--- src/rtl/id_ex_stage.sv ---
// ID/EX pipeline register with write-back bypass, registered EX/MEM forwarding
// selects, one-bubble load-use interlock, flush, hold and saturating stall count.
module id_ex_stage #(
  parameter int N   = 24,
  parameter int RA  = 4,
  parameter int CW  = 4,
  parameter int SCW = 16
) (
  input  logic           clk,
  input  logic           rst,
  input  logic           id_valid,
  input  logic [N-1:0]   id_rd1,
  input  logic [N-1:0]   id_rd2,
  input  logic [N-1:0]   id_pc,
  input  logic [N-1:0]   id_imm,
  input  logic [RA-1:0]  id_rs1,
  input  logic [RA-1:0]  id_rs2,
  input  logic [RA-1:0]  id_rd,
  input  logic [CW-1:0]  id_aluControl,
  input  logic           id_immSrc,
  input  logic           id_branchFlag,
  input  logic           id_regWrite,
  input  logic           id_memRead,
  input  logic           flush,
  input  logic           hold,
  input  logic           wb_regWrite,
  input  logic [RA-1:0]  wb_rd,
  input  logic [N-1:0]   wb_result,
  output logic           ex_valid,
  output logic           ex_immSrc,
  output logic           ex_branchFlag,
  output logic           ex_regWrite,
  output logic           ex_memRead,
  output logic [N-1:0]   ex_rd1,
  output logic [N-1:0]   ex_rd2,
  output logic [N-1:0]   ex_pc,
  output logic [N-1:0]   ex_imm,
  output logic [CW-1:0]  ex_aluControl,
  output logic [RA-1:0]  ex_rd,
  output logic           Fa,
  output logic           Fb,
  output logic           id_stall,
  output logic [SCW-1:0] stall_count,
  output logic           o_dbg_state
);

  typedef enum logic {
    S_RUN      = 1'b0,
    S_LU_STALL = 1'b1
  } state_t;

  state_t r_state;
  state_t w_state_nxt;

  logic         w_lu;
  logic         w_do_bubble;
  logic         w_do_normal;
  logic         w_cnt_inc;
  logic         w_stall;
  logic         w_fa_nxt;
  logic         w_fb_nxt;
  logic         w_wb_hit1;
  logic         w_wb_hit2;
  logic [N-1:0] w_rd1_nxt;
  logic [N-1:0] w_rd2_nxt;

  // Only a load sitting in EX can create a hazard; ALU results are forwarded instead.
  assign w_lu = ex_valid & ex_memRead & (ex_rd != '0) & id_valid &
                ((id_rs1 == ex_rd) | (id_rs2 == ex_rd));

  assign w_wb_hit1 = wb_regWrite & (wb_rd != '0) & (wb_rd == id_rs1);
  assign w_wb_hit2 = wb_regWrite & (wb_rd != '0) & (wb_rd == id_rs2);
  assign w_rd1_nxt = w_wb_hit1 ? wb_result : id_rd1;
  assign w_rd2_nxt = w_wb_hit2 ? wb_result : id_rd2;

  // Selects are derived from the instruction being replaced in EX (it moves to MEM).
  assign w_fa_nxt = ex_valid & ex_regWrite & ~ex_memRead & (ex_rd != '0) & (ex_rd == id_rs1);
  assign w_fb_nxt = ex_valid & ex_regWrite & ~ex_memRead & (ex_rd != '0) & (ex_rd == id_rs2);

  always_comb begin
    w_state_nxt = r_state;
    w_do_bubble = 1'b0;
    w_do_normal = 1'b0;
    w_cnt_inc   = 1'b0;
    w_stall     = 1'b0;
    if (hold) begin
      w_stall = 1'b1;
    end else if (flush) begin
      w_do_bubble = 1'b1;
      w_state_nxt = S_RUN;
    end else begin
      case (r_state)
        S_RUN: begin
          if (w_lu) begin
            w_do_bubble = 1'b1;
            w_cnt_inc   = 1'b1;
            w_stall     = 1'b1;
            w_state_nxt = S_LU_STALL;
          end else begin
            w_do_normal = 1'b1;
          end
        end
        S_LU_STALL: begin
          w_do_normal = 1'b1;
          w_state_nxt = S_RUN;
        end
        default: begin
          w_state_nxt = S_RUN;
        end
      endcase
    end
  end

  assign id_stall    = rst & w_stall;
  assign o_dbg_state = r_state;

  always_ff @(posedge clk or negedge rst) begin
    if (!rst) begin
      r_state       <= S_RUN;
      ex_valid      <= 1'b0;
      ex_immSrc     <= 1'b0;
      ex_branchFlag <= 1'b0;
      ex_regWrite   <= 1'b0;
      ex_memRead    <= 1'b0;
      ex_rd1        <= '0;
      ex_rd2        <= '0;
      ex_pc         <= '0;
      ex_imm        <= '0;
      ex_aluControl <= '0;
      ex_rd         <= '0;
      Fa            <= 1'b0;
      Fb            <= 1'b0;
      stall_count   <= '0;
    end else begin
      r_state <= w_state_nxt;
      if (w_do_bubble) begin
        ex_valid      <= 1'b0;
        ex_branchFlag <= 1'b0;
        ex_regWrite   <= 1'b0;
        ex_memRead    <= 1'b0;
        Fa            <= 1'b0;
        Fb            <= 1'b0;
      end
      if (w_do_normal) begin
        ex_valid      <= id_valid;
        ex_immSrc     <= id_immSrc;
        ex_branchFlag <= id_branchFlag;
        ex_regWrite   <= id_regWrite & id_valid;
        ex_memRead    <= id_memRead & id_valid;
        ex_rd1        <= w_rd1_nxt;
        ex_rd2        <= w_rd2_nxt;
        ex_pc         <= id_pc;
        ex_imm        <= id_imm;
        ex_aluControl <= id_aluControl;
        ex_rd         <= id_rd;
        Fa            <= w_fa_nxt;
        Fb            <= w_fb_nxt;
      end
      if (w_cnt_inc && (stall_count != {SCW{1'b1}})) begin
        stall_count <= stall_count + {{(SCW-1){1'b0}}, 1'b1};
      end
    end
  end

endmodule

--- config.mk ---
export PLATFORM = ihp-sg13g2
export DESIGN_NAME = id_ex_stage
export DESIGN_NICKNAME = d
export VERILOG_FILES = /design/src/rtl/id_ex_stage.sv
export SDC_FILE = /design/constraint.sdc
export NUM_CORES = 1
export LEC_CHECK = 0
export BUFFER_PORTS_ARGS = -buffer_cell sg13g2_buf_2
export CORE_UTILIZATION = 30
export DETAILED_ROUTE_END_ITERATION = 7
export HOLD_SLACK_MARGIN = 0.12
export PLACE_DENSITY_LB_ADDON = 0.15
export SLEW_MARGIN = 10
export SYNTH_ARGS = -nofsm -noshare
export SYNTH_HDL_FRONTEND = slang
export SYNTH_SLANG_ARGS = --single-unit
--- constraint.sdc ---
create_clock -name clk -period 1.4 [get_ports clk]
set_clock_uncertainty 0.1 [all_clocks]
set_input_delay 0.07 -clock clk [delete_from_list [all_inputs] [get_ports clk]]
set_output_delay 0.07 -clock clk [all_outputs]
set_load 0.02 [all_outputs]
Yosys cells after proc, flatten, opt, wreduce, memory -nomap -nowiden
Cells that the tools add are included.
W data, S select, Z words.
{"block": "word_totals", "reg_bits": 128, "out_inout_bits": 129}
{"block": "op_classes", "n_addsub": 1, "n_eq_ne": 7, "mux": 22, "bitwise": 18, "n_reduce_logical": 4}
{"cell": "$mux W24", "n": 2}
{"cell": "$eq A4 B4 Y1", "n": 6}
{"cell": "$mux W1", "n": 18}
{"cell": "$add A16 B1 Y16 const B", "n": 1}
{"cell": "$ne A16 B16 Y1 const B", "n": 1}
{"cell": "$and A1 B1 Y1", "n": 15}
{"cell": "$reduce_bool A4 Y1", "n": 2}
{"cell": "$pmux W1 S2", "n": 2}
{"cell": "$not A1 Y1", "n": 2}
{"cell": "$reduce_bool A2 Y1", "n": 1}
{"cell": "$logic_and A1 B1 Y1", "n": 1}
{"cell": "$or A1 B1 Y1", "n": 1}

Logic depth before layout (Yosys ltp)
Gate-level depths: netlist of the first run.
{"block": "logic_depth", "word_depth": 10, "mapped_depth": 9, "mapped_depth_nobuf": 5}

Worst setup path after synthesis of the first run
OpenSTA, ideal clock, no wires.
{"block": "synth_path", "kind": "register to register", "from": "reg ex_rd[0]", "to": "reg ex_imm[0]", "setup_ns": 0.122, "arrival_ns": 1.215, "required_time_ns": 1.178, "path_slack_ns": -0.038, "stages_incl_launch_ff": 10, "n_path_buf": 4, "synth_period_minus_slack_ns": 1.438, "path_cell_list": "dfrbpq_1 -> xnor2_1 -> nand4_1 -> a21o_1 -> buf_4 -> nand2_2 -> buf_16 -> buf_16 -> buf_16 -> mux2_1"}
{"block": "synth_via", "elab_chain_len": 8, "word_cells_on_any_way": 11, "cone_classes": "2 x eq/ne; 4 x mux; 4 x bitwise; 1 x reduce/logical"}
{"element": "from (decl)", "line_no": "39", "source": "output logic [RA-1:0] ex_rd,"}
{"element": "from (signal assigned)", "line_no": "155", "source": "ex_rd <= id_rd;"}
{"element": "$reduce_bool A4 Y1", "line_no": "68", "source": "assign w_lu = ex_valid & ex_memRead & (ex_rd != '0) & id_valid &"}
{"element": "$and A1 B1 Y1 (2 in series)", "line_no": "68"}
{"element": "$and A1 B1 Y1 *", "line_no": "68"}
{"element": "$mux W1 *", "line_no": "94", "source": "if (w_lu) begin"}
{"element": "$pmux W1 S2 *", "line_no": "92", "source": "case (r_state)"}
{"element": "$mux W1 *", "line_no": "88", "source": "end else if (flush) begin"}
{"element": "$mux W1 *", "line_no": "86", "source": "if (hold) begin"}
{"element": "to (signal assigned)", "line_no": "153", "source": "ex_imm <= id_imm;"}
{"element": "to (decl)", "line_no": "37", "source": "output logic [N-1:0] ex_imm,"}
Every way passes the cells marked *; elsewhere a longest branch is shown, timed or not.
A chain may end at the register's enable or synchronous reset.

Worst setup path in the final report of the first run
{"block": "layout_path", "from": "reg ex_rd[3]", "to": "out id_stall"}
{"block": "layout_via", "elab_chain_len": 9, "word_cells_on_any_way": 12, "cone_classes": "2 x eq/ne; 4 x mux; 5 x bitwise; 1 x reduce/logical"}
{"element": "$reduce_bool A4 Y1", "line_no": "68"}
{"element": "$and A1 B1 Y1 (2 in series)", "line_no": "68"}
{"element": "$and A1 B1 Y1 *", "line_no": "68"}
{"element": "$mux W1 *", "line_no": "94"}
{"element": "$mux W1 *", "line_no": "92"}
{"element": "$mux W1 *", "line_no": "88"}
{"element": "$mux W1 *", "line_no": "86"}
{"element": "$and A1 B1 Y1 *", "line_no": "114", "source": "assign id_stall = rst & w_stall;"}
{"element": "to (decl)", "line_no": "42", "source": "output logic id_stall,"}
Marks and branches as above.

==> flow_metrics.env, run 1 <==
export IMPL_status="complete, but fails checks"
export IMPL_violated_checks="negative hold slack, max-fanout violations, negative setup slack"
export IMPL_worstMarginPinSlew_ns=0.2436
export IMPL_grt_max_degree=17
export IMPL_floorplan_tapcells=0
export IMPL_synth_seq_cells=128
export IMPL_fanout_violations=1
export IMPL_clkLatencyLatePin_ns=0.37
export IMPL_post_synth_inst_count=403
export IMPL_post_route_drc_count=0
export IMPL_power_share_combinational_pct=15.1
export IMPL_core_region_area_sq_um=34850
export IMPL_timing_hold_ws_ns=-0.1386
export IMPL_peakVddDrop_uv=20700
export IMPL_regToRegSetupSlack_ns=-0.08
export IMPL_tritoncts="done"
export IMPL_final_clock_period_utilization_by_the_worst_path_pct=112.1
export IMPL_worst_setup_path_startpoint="ex_rd[3]"
export IMPL_synth_flop_cell="sg13g2_dfrbpq_1"
export IMPL_numPortBuffers=278
export IMPL_netSwitchingPower_mw=2.289
export IMPL_crit_path_end_kind="primary output"
export IMPL_groute_usage_overall_pct=7.750
export IMPL_rr_worst_depth=11
export IMPL_required_ns=1.23
export IMPL_synth_warnings=1
export IMPL_yosys_cell_types_count=31
export IMPL_cts_root_buffer_cell="sg13g2_buf_8"
export IMPL_swShare_pct=18.71
export IMPL_vias=5128
export IMPL_setup_ws_ns=-0.1697
export IMPL_clockBufferDepth=3
export IMPL_worst_hold_path_num_cells=3
export IMPL_detail_route_first_pass_iterations=6
export IMPL_seq_power_share_pct=46.1
export IMPL_h_tree_level_count=5
export IMPL_clk_slew_on_worst_s_h_paths_ns=0.02
export IMPL_crit_reg2reg_launch="ex_rd[2]"
export IMPL_synth_area_sq_um=10690
export IMPL_cp_start_kind="flip-flop"
export IMPL_setup_viol=53
export IMPL_internal_power_mw=9.946
export IMPL_drv_max_cap_violation_count=0
export IMPL_timing_setup_tns_ns=-1.643
export IMPL_dpl_instance_area_sq_um=13490
export IMPL_synth_largest_type_area_fraction_pct=58.65
export IMPL_drt_wirelength_per_cell_microns=30.35
export IMPL_wirelength_microns=29590
export IMPL_design_area_final_sq_um=18560
export IMPL_final_fill_count=1820
export IMPL_std_cell_rows=49
export IMPL_die_width_microns=223.8
export IMPL_overall_overflow_remaining_after_global_route=0
export IMPL_criticalPathCategory="flip-flop to primary output"
export IMPL_yosysMostFrequentCell="sg13g2_mux2_1"
export IMPL_sequential_cell_area_sq_um=6278
export IMPL_cts_sink_count=128
export IMPL_p_leak_nw=1228
export IMPL_final_hold_violations=1
export IMPL_multi_input_area_sq_um=3868
export IMPL_worstPathMaxFanout=5
export IMPL_timing_final_crit_period_ns=1.570
export IMPL_antenna_diode_count=0
export IMPL_synth_area_leaders="sg13g2_dfrbpq_1 (59%), sg13g2_mux2_1 (25%), sg13g2_xnor2_1 (3.9%)"
export IMPL_timing_slew_headroom_pct=90.28
export IMPL_gp_congestion=0.6105
export IMPL_power_per_cell_area_nw_per_um2=659.3
export IMPL_design_portCount=279
export IMPL_synth_seq_area_share_pct=58.65
export IMPL_critPathArrivalTime_ns=1.40
export IMPL_drt_iter0_drc=185
export IMPL_post_route_cells_drive_above_1_share_pct=39.90
export IMPL_synth_cells_most_frequent="sg13g2_mux2_1 (147), sg13g2_dfrbpq_1 (128), sg13g2_xnor2_1 (29)"
export IMPL_areaGrowthSynthToFinish_pct=73.56
export IMPL_synth_nets=553
export IMPL_finish_net_count=1126
export IMPL_synthesis_area_per_instance_sq_um=26.53
export IMPL_hp_start="flush"
export IMPL_initial_core_utilization_pct=30.68
export IMPL_die_area_sq_um=50080
export IMPL_power_total_mw=12.24
export IMPL_r2r_end="ex_pc[4]"
export IMPL_initial_antenna_violation_count=0
export IMPL_wire_length_of_the_first_global_routing_pass_microns=44140
export IMPL_hold_path_end="o_dbg_state"
export IMPL_cts_inserted_buffers=49
export IMPL_hold_path_class="primary input to flip-flop"
export IMPL_die_height_microns=223.8
export IMPL_report_final_slew_viol_count=0
export IMPL_number_of_nets_with_antenna_violations_after_routing=0
export IMPL_power_frac_clock_pct=38.7
export IMPL_rsz_0062_raised_after_global_routing="yes"
export IMPL_drt_vias_per_instance=5.259
export IMPL_hpwlAfterDp_microns=22260
export IMPL_grt_pass1_vias=5823
export IMPL_max_clock_freq_ghz=0.6371
export IMPL_netlist_top_cell_by_area="sg13g2_dfrbpq_1"
per-stage QoR:
| step | utilization, % | cells | setup slack (ns) | hold WS, ns |
|---|---|---|---|---|
| 2_1_floorplan | - | 403 | 0.02671 | 0.06701 |
| 3_3_place_gp | 38.69 | 733 | -0.03781 | 0.1468 |
| 3_5_place_dp | 38.71 | 734 | -0.2127 | 0.1490 |
| 4_1_cts | 52.70 | 961 | -0.1917 | -0.1505 |
| 5_1_grt | 53.25 | 975 | -0.2731 | -0.1558 |
| 6_report | 53.25 | 975 | -0.1697 | -0.1386 |
cells by family (layout without fill, tap and decap cells):
| group | count (synthesis) | count (layout) | share of synthesized area [%] |
|---|---|---|---|
| muxes | 154 | 154 | 26.25 |
| DFF | 128 | 128 | 58.65 |
| and+or+nand+nor | 50 | 50 | 4.616 |
| xor gates and xnor gates | 30 | 30 | 4.073 |
| buffers and inverters | 30 | 602 | 5.362 |
| AOI/OAI and AO/OA | 11 | 11 | 1.052 |
worst max-delay path by stage:
| stage | slack, ns | end | cells past startpoint |
|---|---|---|---|
| after floorplan | 0.03 | ex_imm[0] | 9 |
| after global placement | -0.04 | ex_rd1[15] | 7 |
| after detailed placement | -0.21 | ex_pc[4] | 8 |
| after CTS | -0.19 | id_stall | 7 |
| after global routing | -0.27 | id_stall | 7 |
| final | -0.17 | id_stall | 7 |
layout by cell type, fill, tap and decap left out, drive strengths merged:
cell,n
nor3,1
or3,1
a221oi,1
inv,8
dlygate4sd3,171
nand2,12
buf,423
a21oi,1
nor4,3
and2,3
nand2b,2
and4,2
xnor2,29
or2,2
nand4,9
nand3,9
a21o,2
dfrbpq,128
o21ai,7
nand3b,1
xor2,1
nor2,4
mux2,154
or4,1
repair_timing:
item                                   4_1_cts  5_1_grt
setup endpoints to repair                   58      121
pin swaps                                    9       13
resized for setup                           55        3
setup buffers                               16        6
endpoints found under the hold margin      149       12
hold buffers                               162       10
registers in the layout (all words and copies together), names as in the netlist, 4 cells and up:
signal,cells
stall_count,16
ex_aluControl,4
ex_imm,24
ex_rd1,24
ex_pc,24
ex_rd,4
ex_rd2,24
routing by layer:
layer   share of wire, %  global-route usage [%]  wire length (microns)  vias to the layer above
Metal1                 -                       -                      -                     2689
Metal2                54                   18.77                  15860                     2409
Metal3                46                   12.82                  13570                       30
Metal4              0.52                0.008677                    155                        0
Metal5                 0                       0                      0                        -
cell type report:
type                       count  area share, %
multi-input combinational    245          20.84
clock buffer                  50          8.144
inverter                       8         0.2346
timing repair buffer         544          36.95
sequential                   128          33.83
critical path, stage by stage, from the launching register on:
cell and delay, ns:
sg13g2_dfrbpq_2 0.20, sg13g2_xnor2_1 0.10, sg13g2_nand4_1 0.18, sg13g2_a21o_1 0.17, sg13g2_buf_8 0.08, sg13g2_or2_2 0.13
sg13g2_a21oi_2 0.08, sg13g2_buf_8 0.09
power groups by stage:
| stage | Clock (mW) | Sequential (mW) | Combinational [mW] |
|---|---|---|---|
| floorplan | 0 | 5.90 | 0.474 |
| global placement | 0 | 5.68 | 1.43 |
| detailed placement | 0 | 5.67 | 1.44 |
| CTS | 4.81 | 5.65 | 1.84 |
| global route | 4.99 | 5.68 | 1.97 |
| finish | 4.74 | 5.64 | 1.85 |
Power figures use the tool's default switching activity.
==> run 2, diff against run 1 <==
CORE_UTILIZATION = 44   (was 30)
clock period = 1.3 ns   (was 1.4 ns; I/O delays follow)
==> run 2 against run 1 <==
  * The flow finishes with violations (max-fanout violations, negative setup slack)
  * Via count grew 6.4%
  * Clock-buffer cell count grew 2
  * Non-clock buffer count grew 11
  * Routed wire length grew 8.8%
  * Clock power grew 8.4%
  * Critical endpoint unchanged
==> flow_metrics.env, run 2 (synthesis gave the netlist of run 1 again) <==
export IMPL_post_place_cells=746
export IMPL_die_height_microns=190.9
export IMPL_clkLatencyLatePin_ns=0.36
export IMPL_die_area_sq_um=36440
export IMPL_wirelength_microns=32210
export IMPL_commonest_cells_after_routing_fill_and_taps_aside="sg13g2_buf_2 (291), sg13g2_dlygate4sd3_1 (161), sg13g2_mux2_1 (147)"
export IMPL_h_tree_level_count=5
export IMPL_core_region_area_sq_um=23510
export IMPL_cts_inserted_buffers=49
export IMPL_vias=5458
export IMPL_cts_root_buffer_cell="sg13g2_buf_8"
export IMPL_numPortBuffers=278
export IMPL_clk_slew_on_worst_s_h_paths_ns=0.03
export IMPL_detail_route_first_pass_iterations=4
export IMPL_antenna_diode_count=0
export IMPL_hold_path_class="primary input to flip-flop"
export IMPL_cts_sink_count=128
export IMPL_final_clock_period_utilization_by_the_worst_path_pct=118.9
export IMPL_timing_final_crit_period_ns=1.546
export IMPL_setup_viol=126
export IMPL_areaGrowthSynthToFinish_pct=75.95
export IMPL_peakVddDrop_uv=7606
export IMPL_finish_net_count=1137
export IMPL_dr_wl_metal3_microns=13200
export IMPL_floorplan_tapcells=0
export IMPL_crit_path_end_kind="primary output"
export IMPL_timing_slew_headroom_pct=90.89
export IMPL_finish_cell_count_without_fillers=988
export IMPL_power_per_cell_area_nw_per_um2=707.0
export IMPL_rsz_0062_raised_after_global_routing="yes"
export IMPL_design_portCount=279
export IMPL_clockBufferDepth=3
export IMPL_drv_max_cap_violation_count=0
export IMPL_drt_wirelength_per_cell_microns=32.60
export IMPL_cp_start_kind="flip-flop"
export IMPL_layout_cells_most_common="sg13g2_buf_2"
export IMPL_hpwlAfterDp_microns=21120
export IMPL_groute_usage_overall_pct=11.45
export IMPL_power_total_mw=13.30
export IMPL_wire_length_of_the_first_global_routing_pass_microns=46530
export IMPL_final_hold_violations=0
export IMPL_gp_congestion=0.6096
export IMPL_worstMarginPinSlew_ns=0.2285
export IMPL_setup_ws_ns=-0.2456
export IMPL_report_final_slew_viol_count=0
export IMPL_initial_antenna_violation_count=0
export IMPL_max_clock_freq_ghz=0.6470
export IMPL_status="complete, but fails checks"
export IMPL_overall_overflow_remaining_after_global_route=0
export IMPL_criticalPathCategory="flip-flop to primary output"
export IMPL_required_ns=1.13
export IMPL_violated_checks="max-fanout violations, negative setup slack"
export IMPL_std_cell_rows=40
export IMPL_drt_vias_per_instance=5.524
export IMPL_p_leak_nw=536.8
export IMPL_number_of_nets_with_antenna_violations_after_routing=0
export IMPL_drt_metal2_wl_microns=18180
export IMPL_post_route_cells_drive_above_1_share_pct=41.50
export IMPL_grt_pass1_vias=5813
export IMPL_tritoncts="done"
export IMPL_post_route_drc_count=0
export IMPL_dpl_instance_area_sq_um=13740
export IMPL_grt_max_degree=17
export IMPL_worstPathMaxFanout=4
export IMPL_drt_iter0_drc=296
export IMPL_design_area_final_sq_um=18810
export IMPL_critPathArrivalTime_ns=1.38
export IMPL_initial_core_utilization_pct=45.47
export IMPL_timing_setup_tns_ns=-20.92
export IMPL_metal4_wirelength_microns=817
export IMPL_fanout_violations=1
export IMPL_die_width_microns=190.9
[run 2: changes by cell type in the layout (fill, tap and decap cells not counted), moves of 4 or more]
cell                  change
sg13g2_dlygate4sd3_1     -10
sg13g2_buf_4              +8
sg13g2_buf_1              +7
sg13g2_buf_16             +4
sg13g2_dfrbpq_1           -4
sg13g2_dfrbpq_2           +4
[run 2: cell type report]
type	instances	area, sq um
multi-input cells	245	3876
clock buffers	52	1526
fillers	775	4701
repair buffers	555	7083
flip-flops and latches	128	6285
inverters	8	43.55
[run 2: final timing paths]
check                      cells past startpoint           start  slack, ns        endpoint
setup / recovery                               7        ex_rd[0]      -0.25        id_stall
hold / removal                                 3        id_rd[1]       0.16        ex_rd[1]
setup reg to reg                              11        ex_rd[2]      -0.23      ex_imm[20]
hold reg to reg                                1  stall_count[3]       0.18  stall_count[3]
max in group asynchronous                      5             rst       0.41        ex_pc[3]
min in group asynchronous                      2             rst       0.24      ex_imm[18]
[run 2: what timing repair did]
action / CTS / global route
hold endpoints to repair: 155 / 0
cloned: 0 / 0
setup endpoints to repair: 98 / 128
setup buffers: 22 / 9
pin swaps: 14 / 11
hold buffers: 162 / 0
gates resized for setup: 50 / 10
[run 2: layer usage]
| metal | share of wire [%] | up-vias | global-route usage [%] |
|---|---|---|---|
| Metal1 | - | 2710 | - |
| Metal2 | 56 | 2626 | 30.32 |
| Metal3 | 41 | 117 | 16.77 |
| Metal4 | 2.5 | 5 | 0.1955 |
| Metal5 | 0.025 | - | 0 |
[run 2: metrics by stage]
stage,hold slack (ns),util [%],setup slack (ns)
after floorplan,0.06201,-,-0.07329
after global placement,0.1397,58.44,-0.05117
after detailed placement,0.1450,58.44,-0.07453
after CTS,0.1376,79.51,-0.2165
after global routing,0.1302,80.01,-0.3331
final,0.1573,80.01,-0.2456
[run 2: worst max-delay path, cell delays in order, from the launching register on]
cell and delay, ns:
sg13g2_dfrbpq_2 0.20, sg13g2_xnor2_1 0.10, sg13g2_nand4_1 0.17, sg13g2_a21o_1 0.17, sg13g2_buf_2 0.09, sg13g2_or2_2 0.14
sg13g2_a21oi_2 0.08, sg13g2_buf_8 0.09
[run 2: power by group]
part | switching [mW] | internal, mW
Sequential | 0.209 | 5.89
Combinational | 0.864 | 1.20
Clock | 1.47 | 3.67
Total | 2.55 | 10.8
==> run 3, diff against run 2 <==
ABC_AREA = 1   (was unset)
CORE_UTILIZATION = 49   (was 44)
clock period = 1.55 ns   (was 1.3 ns; I/O delays follow)
==> run 3 against run 2 <==
  * The run still ends with max-fanout violations, negative setup slack unresolved
  * Flip-flop and latch count did not move
  * Critical endpoint is now stall_count[13]
  * Clock-buffer cell count fell by 1
  * Synthesized cell count rose by 42%
  * Worst hold slack improved by 0.013 ns
  * Routed wire length rose by 13%
  * Non-clock buffer count fell by 21
  * Die area fell by 9.0%
  * Design area fell by 3.8%
==> flow_metrics.env, run 3 <==
export IMPL_status="complete, but fails checks"
export IMPL_violated_checks="max-fanout violations, negative setup slack"
export IMPL_commonest_cells_after_routing_fill_and_taps_aside="sg13g2_buf_2 (287), sg13g2_dlygate4sd3_1 (165), sg13g2_dfrbpq_1 (122)"
export IMPL_p_leak_nw=409.5
export IMPL_timing_slew_headroom_pct=89.86
export IMPL_drt_iter0_drc=455
export IMPL_cts_sink_count=128
export IMPL_crit_path_end_kind="flip-flop"
export IMPL_post_route_drc_count=0
export IMPL_die_area_sq_um=33170
export IMPL_drt_wirelength_per_cell_microns=32.22
export IMPL_final_clock_period_utilization_by_the_worst_path_pct=106.4
export IMPL_synth_flop_cell="sg13g2_dfrbpq_1"
export IMPL_hpwlAfterDp_microns=21500
export IMPL_wirelength_microns=36310
export IMPL_required_ns=1.69
export IMPL_finish_net_count=1277
export IMPL_drv_max_cap_violation_count=0
export IMPL_drt_metal2_wl_microns=19770
export IMPL_metal4_wirelength_microns=2736
export IMPL_drt_vias_per_instance=5.905
export IMPL_post_synth_inst_count=574
export IMPL_final_hold_violations=0
export IMPL_worstPathMaxFanout=2
export IMPL_design_area_final_sq_um=18100
export IMPL_groute_usage_overall_pct=13.54
export IMPL_synth_warnings=1
export IMPL_netSwitchingPower_mw=2.200
export IMPL_criticalPathCategory="flip-flop to flip-flop"
export IMPL_power_per_cell_area_nw_per_um2=606.4
export IMPL_wire_length_of_the_first_global_routing_pass_microns=49840
export IMPL_netlist_top_cell_by_area="sg13g2_dfrbpq_1"
export IMPL_areaGrowthSynthToFinish_pct=70.61
export IMPL_initial_core_utilization_pct=50.44
export IMPL_peakVddDrop_uv=8112
export IMPL_power_total_mw=10.97
export IMPL_die_width_microns=182.1
export IMPL_std_cell_rows=38
export IMPL_dr_wl_metal3_microns=13780
export IMPL_rsz_0062_raised_after_global_routing="yes"
export IMPL_initial_antenna_violation_count=0
export IMPL_antenna_diode_count=0
export IMPL_h_tree_level_count=5
export IMPL_swShare_pct=20.05
export IMPL_number_of_nets_with_antenna_violations_after_routing=0
export IMPL_core_region_area_sq_um=21030
export IMPL_synthesis_area_per_instance_sq_um=18.48
export IMPL_timing_final_crit_period_ns=1.650
export IMPL_overall_overflow_remaining_after_global_route=0
export IMPL_max_clock_freq_ghz=0.6061
export IMPL_hold_path_class="primary input to flip-flop"
export IMPL_clk_slew_on_worst_s_h_paths_ns=0.02
export IMPL_cp_start_kind="flip-flop"
export IMPL_die_height_microns=182.1
export IMPL_yosys_cell_types_count=23
export IMPL_synth_area_leaders="sg13g2_dfrbpq_1 (59%), sg13g2_mux2_1 (9.8%), sg13g2_nand2_1 (4.9%)"
export IMPL_gp_congestion=0.5981
export IMPL_fanout_violations=1
export IMPL_design_portCount=279
export IMPL_internal_power_mw=8.773
export IMPL_synth_seq_area_share_pct=59.12
export IMPL_grt_pass1_vias=6363
export IMPL_synth_largest_type_area_fraction_pct=59.12
export IMPL_vias=6655
export IMPL_clkLatencyLatePin_ns=0.36
export IMPL_power_share_combinational_pct=14.0
export IMPL_synth_area_sq_um=10610
export IMPL_synth_nets=724
export IMPL_yosysMostFrequentCell="sg13g2_dfrbpq_1"
export IMPL_report_final_slew_viol_count=0
export IMPL_cts_inserted_buffers=49
export IMPL_layout_cells_most_common="sg13g2_buf_2"
export IMPL_detail_route_first_pass_iterations=5
export IMPL_setup_viol=16
export IMPL_power_frac_clock_pct=39.7
export IMPL_cts_root_buffer_cell="sg13g2_buf_8"
export IMPL_seq_power_share_pct=46.3
export IMPL_post_route_cells_drive_above_1_share_pct=34.87
export IMPL_critPathArrivalTime_ns=1.79
export IMPL_numPortBuffers=278
export IMPL_dpl_instance_area_sq_um=13560
export IMPL_tritoncts="done"
export IMPL_synth_seq_cells=128
export IMPL_synth_cells_most_frequent="sg13g2_dfrbpq_1 (128), sg13g2_nand2_1 (72), sg13g2_nor2_1 (59)"
export IMPL_setup_ws_ns=-0.09991
export IMPL_grt_max_degree=17
export IMPL_clockBufferDepth=3
export IMPL_worstMarginPinSlew_ns=0.2542
export IMPL_floorplan_tapcells=0
## run 3: final cells by class
type	instances	area, sq um
sequential	128	6281
fill	590	2932
clock buffer	51	1519
multi-input combinational	366	3877
timing repair buffer	534	6153
inverter	48	266.7
## run 3: power by group through the flow
stage | clock [mW] | combinational (mW) | sequential (mW)
6_report | 4.36 | 1.53 | 5.09
5_1_grt | 4.53 | 1.62 | 5.11
4_1_cts | 4.30 | 1.44 | 5.06
3_5_place_dp | 0 | 1.15 | 5.08
3_3_place_gp | 0 | 1.13 | 5.07
2_1_floorplan | 0 | 0.323 | 5.27
## run 3: timing repair
| item | 4_1_cts | 5_1_grt |
|---|---|---|
| pin swaps | 1 | 10 |
| endpoints found under the setup margin | 43 | 121 |
| hold endpoints to repair | 127 | 0 |
| resized for setup | 4 | 55 |
| hold buffers | 165 | 0 |
| setup buffers | 0 | 7 |
## run 3: cell families (layout without fill, tap and decap cells)
family / Yosys count / in the layout / synth area share (%)
AOI/OAI and AO/OA: 109 / 109 / 9.323
DFF: 128 / 128 / 59.12
and+or+nand+nor: 172 / 172 / 12.88
muxes: 57 / 57 / 9.750
xor gates and xnor gates: 28 / 28 / 3.832
buffers and inverters: 80 / 633 / 5.098
## run 3: per-stage QoR
stage	hold slack [ns]	std cells	TNS [ns]	worst slack [ns]	util, %
detailed placement	0.1558	904	-0.6252	-0.04439	64.49
CTS	0.1448	1120	0	0.01371	84.62
finish	0.1700	1127	-1.248	-0.09991	86.06
global route	0.1461	1127	-2.974	-0.1979	86.06
floorplan	0.07307	574	-0.2059	-0.04276	-
global placement	0.1555	904	0	0.05626	64.49
## run 3: final timing paths
check                      cells past startpoint               to      startpoint  slack (ns)
max                                           11  stall_count[13]  stall_count[0]        -0.1
max in group asynchronous                      4        ex_rd1[3]             rst        0.51
min in group asynchronous                      2        ex_immSrc             rst        0.27
min reg2reg                                    2       ex_rd1[17]      ex_rd1[17]        0.19
max reg2reg                                   11  stall_count[13]  stall_count[0]        -0.1
min                                            3       ex_imm[23]      id_imm[23]        0.17
## run 3: metal layers
layer / GRT usage, % / vias to the layer above / part of all wire, %
Metal5: 0 / - / 0.055
Metal1: - / 3103 / -
Metal2: 37.01 / 3176 / 54
Metal4: 1.706 / 3 / 7.5
Metal3: 17.92 / 373 / 38
## run 3: critical path, cell delays in order (launching register included)
cell	delay (ns)
sg13g2_dfrbpq_2	0.19
sg13g2_nand2_2	0.05
sg13g2_nor3_2	0.12
sg13g2_nand4_1	0.17
sg13g2_nor3_2	0.13
sg13g2_nand3_1	0.17
sg13g2_buf_1	0.12
sg13g2_nor2_1	0.11
sg13g2_nand2_1	0.09
sg13g2_nor2_2	0.09
sg13g2_nand2_2	0.09
sg13g2_xnor2_1	0.10
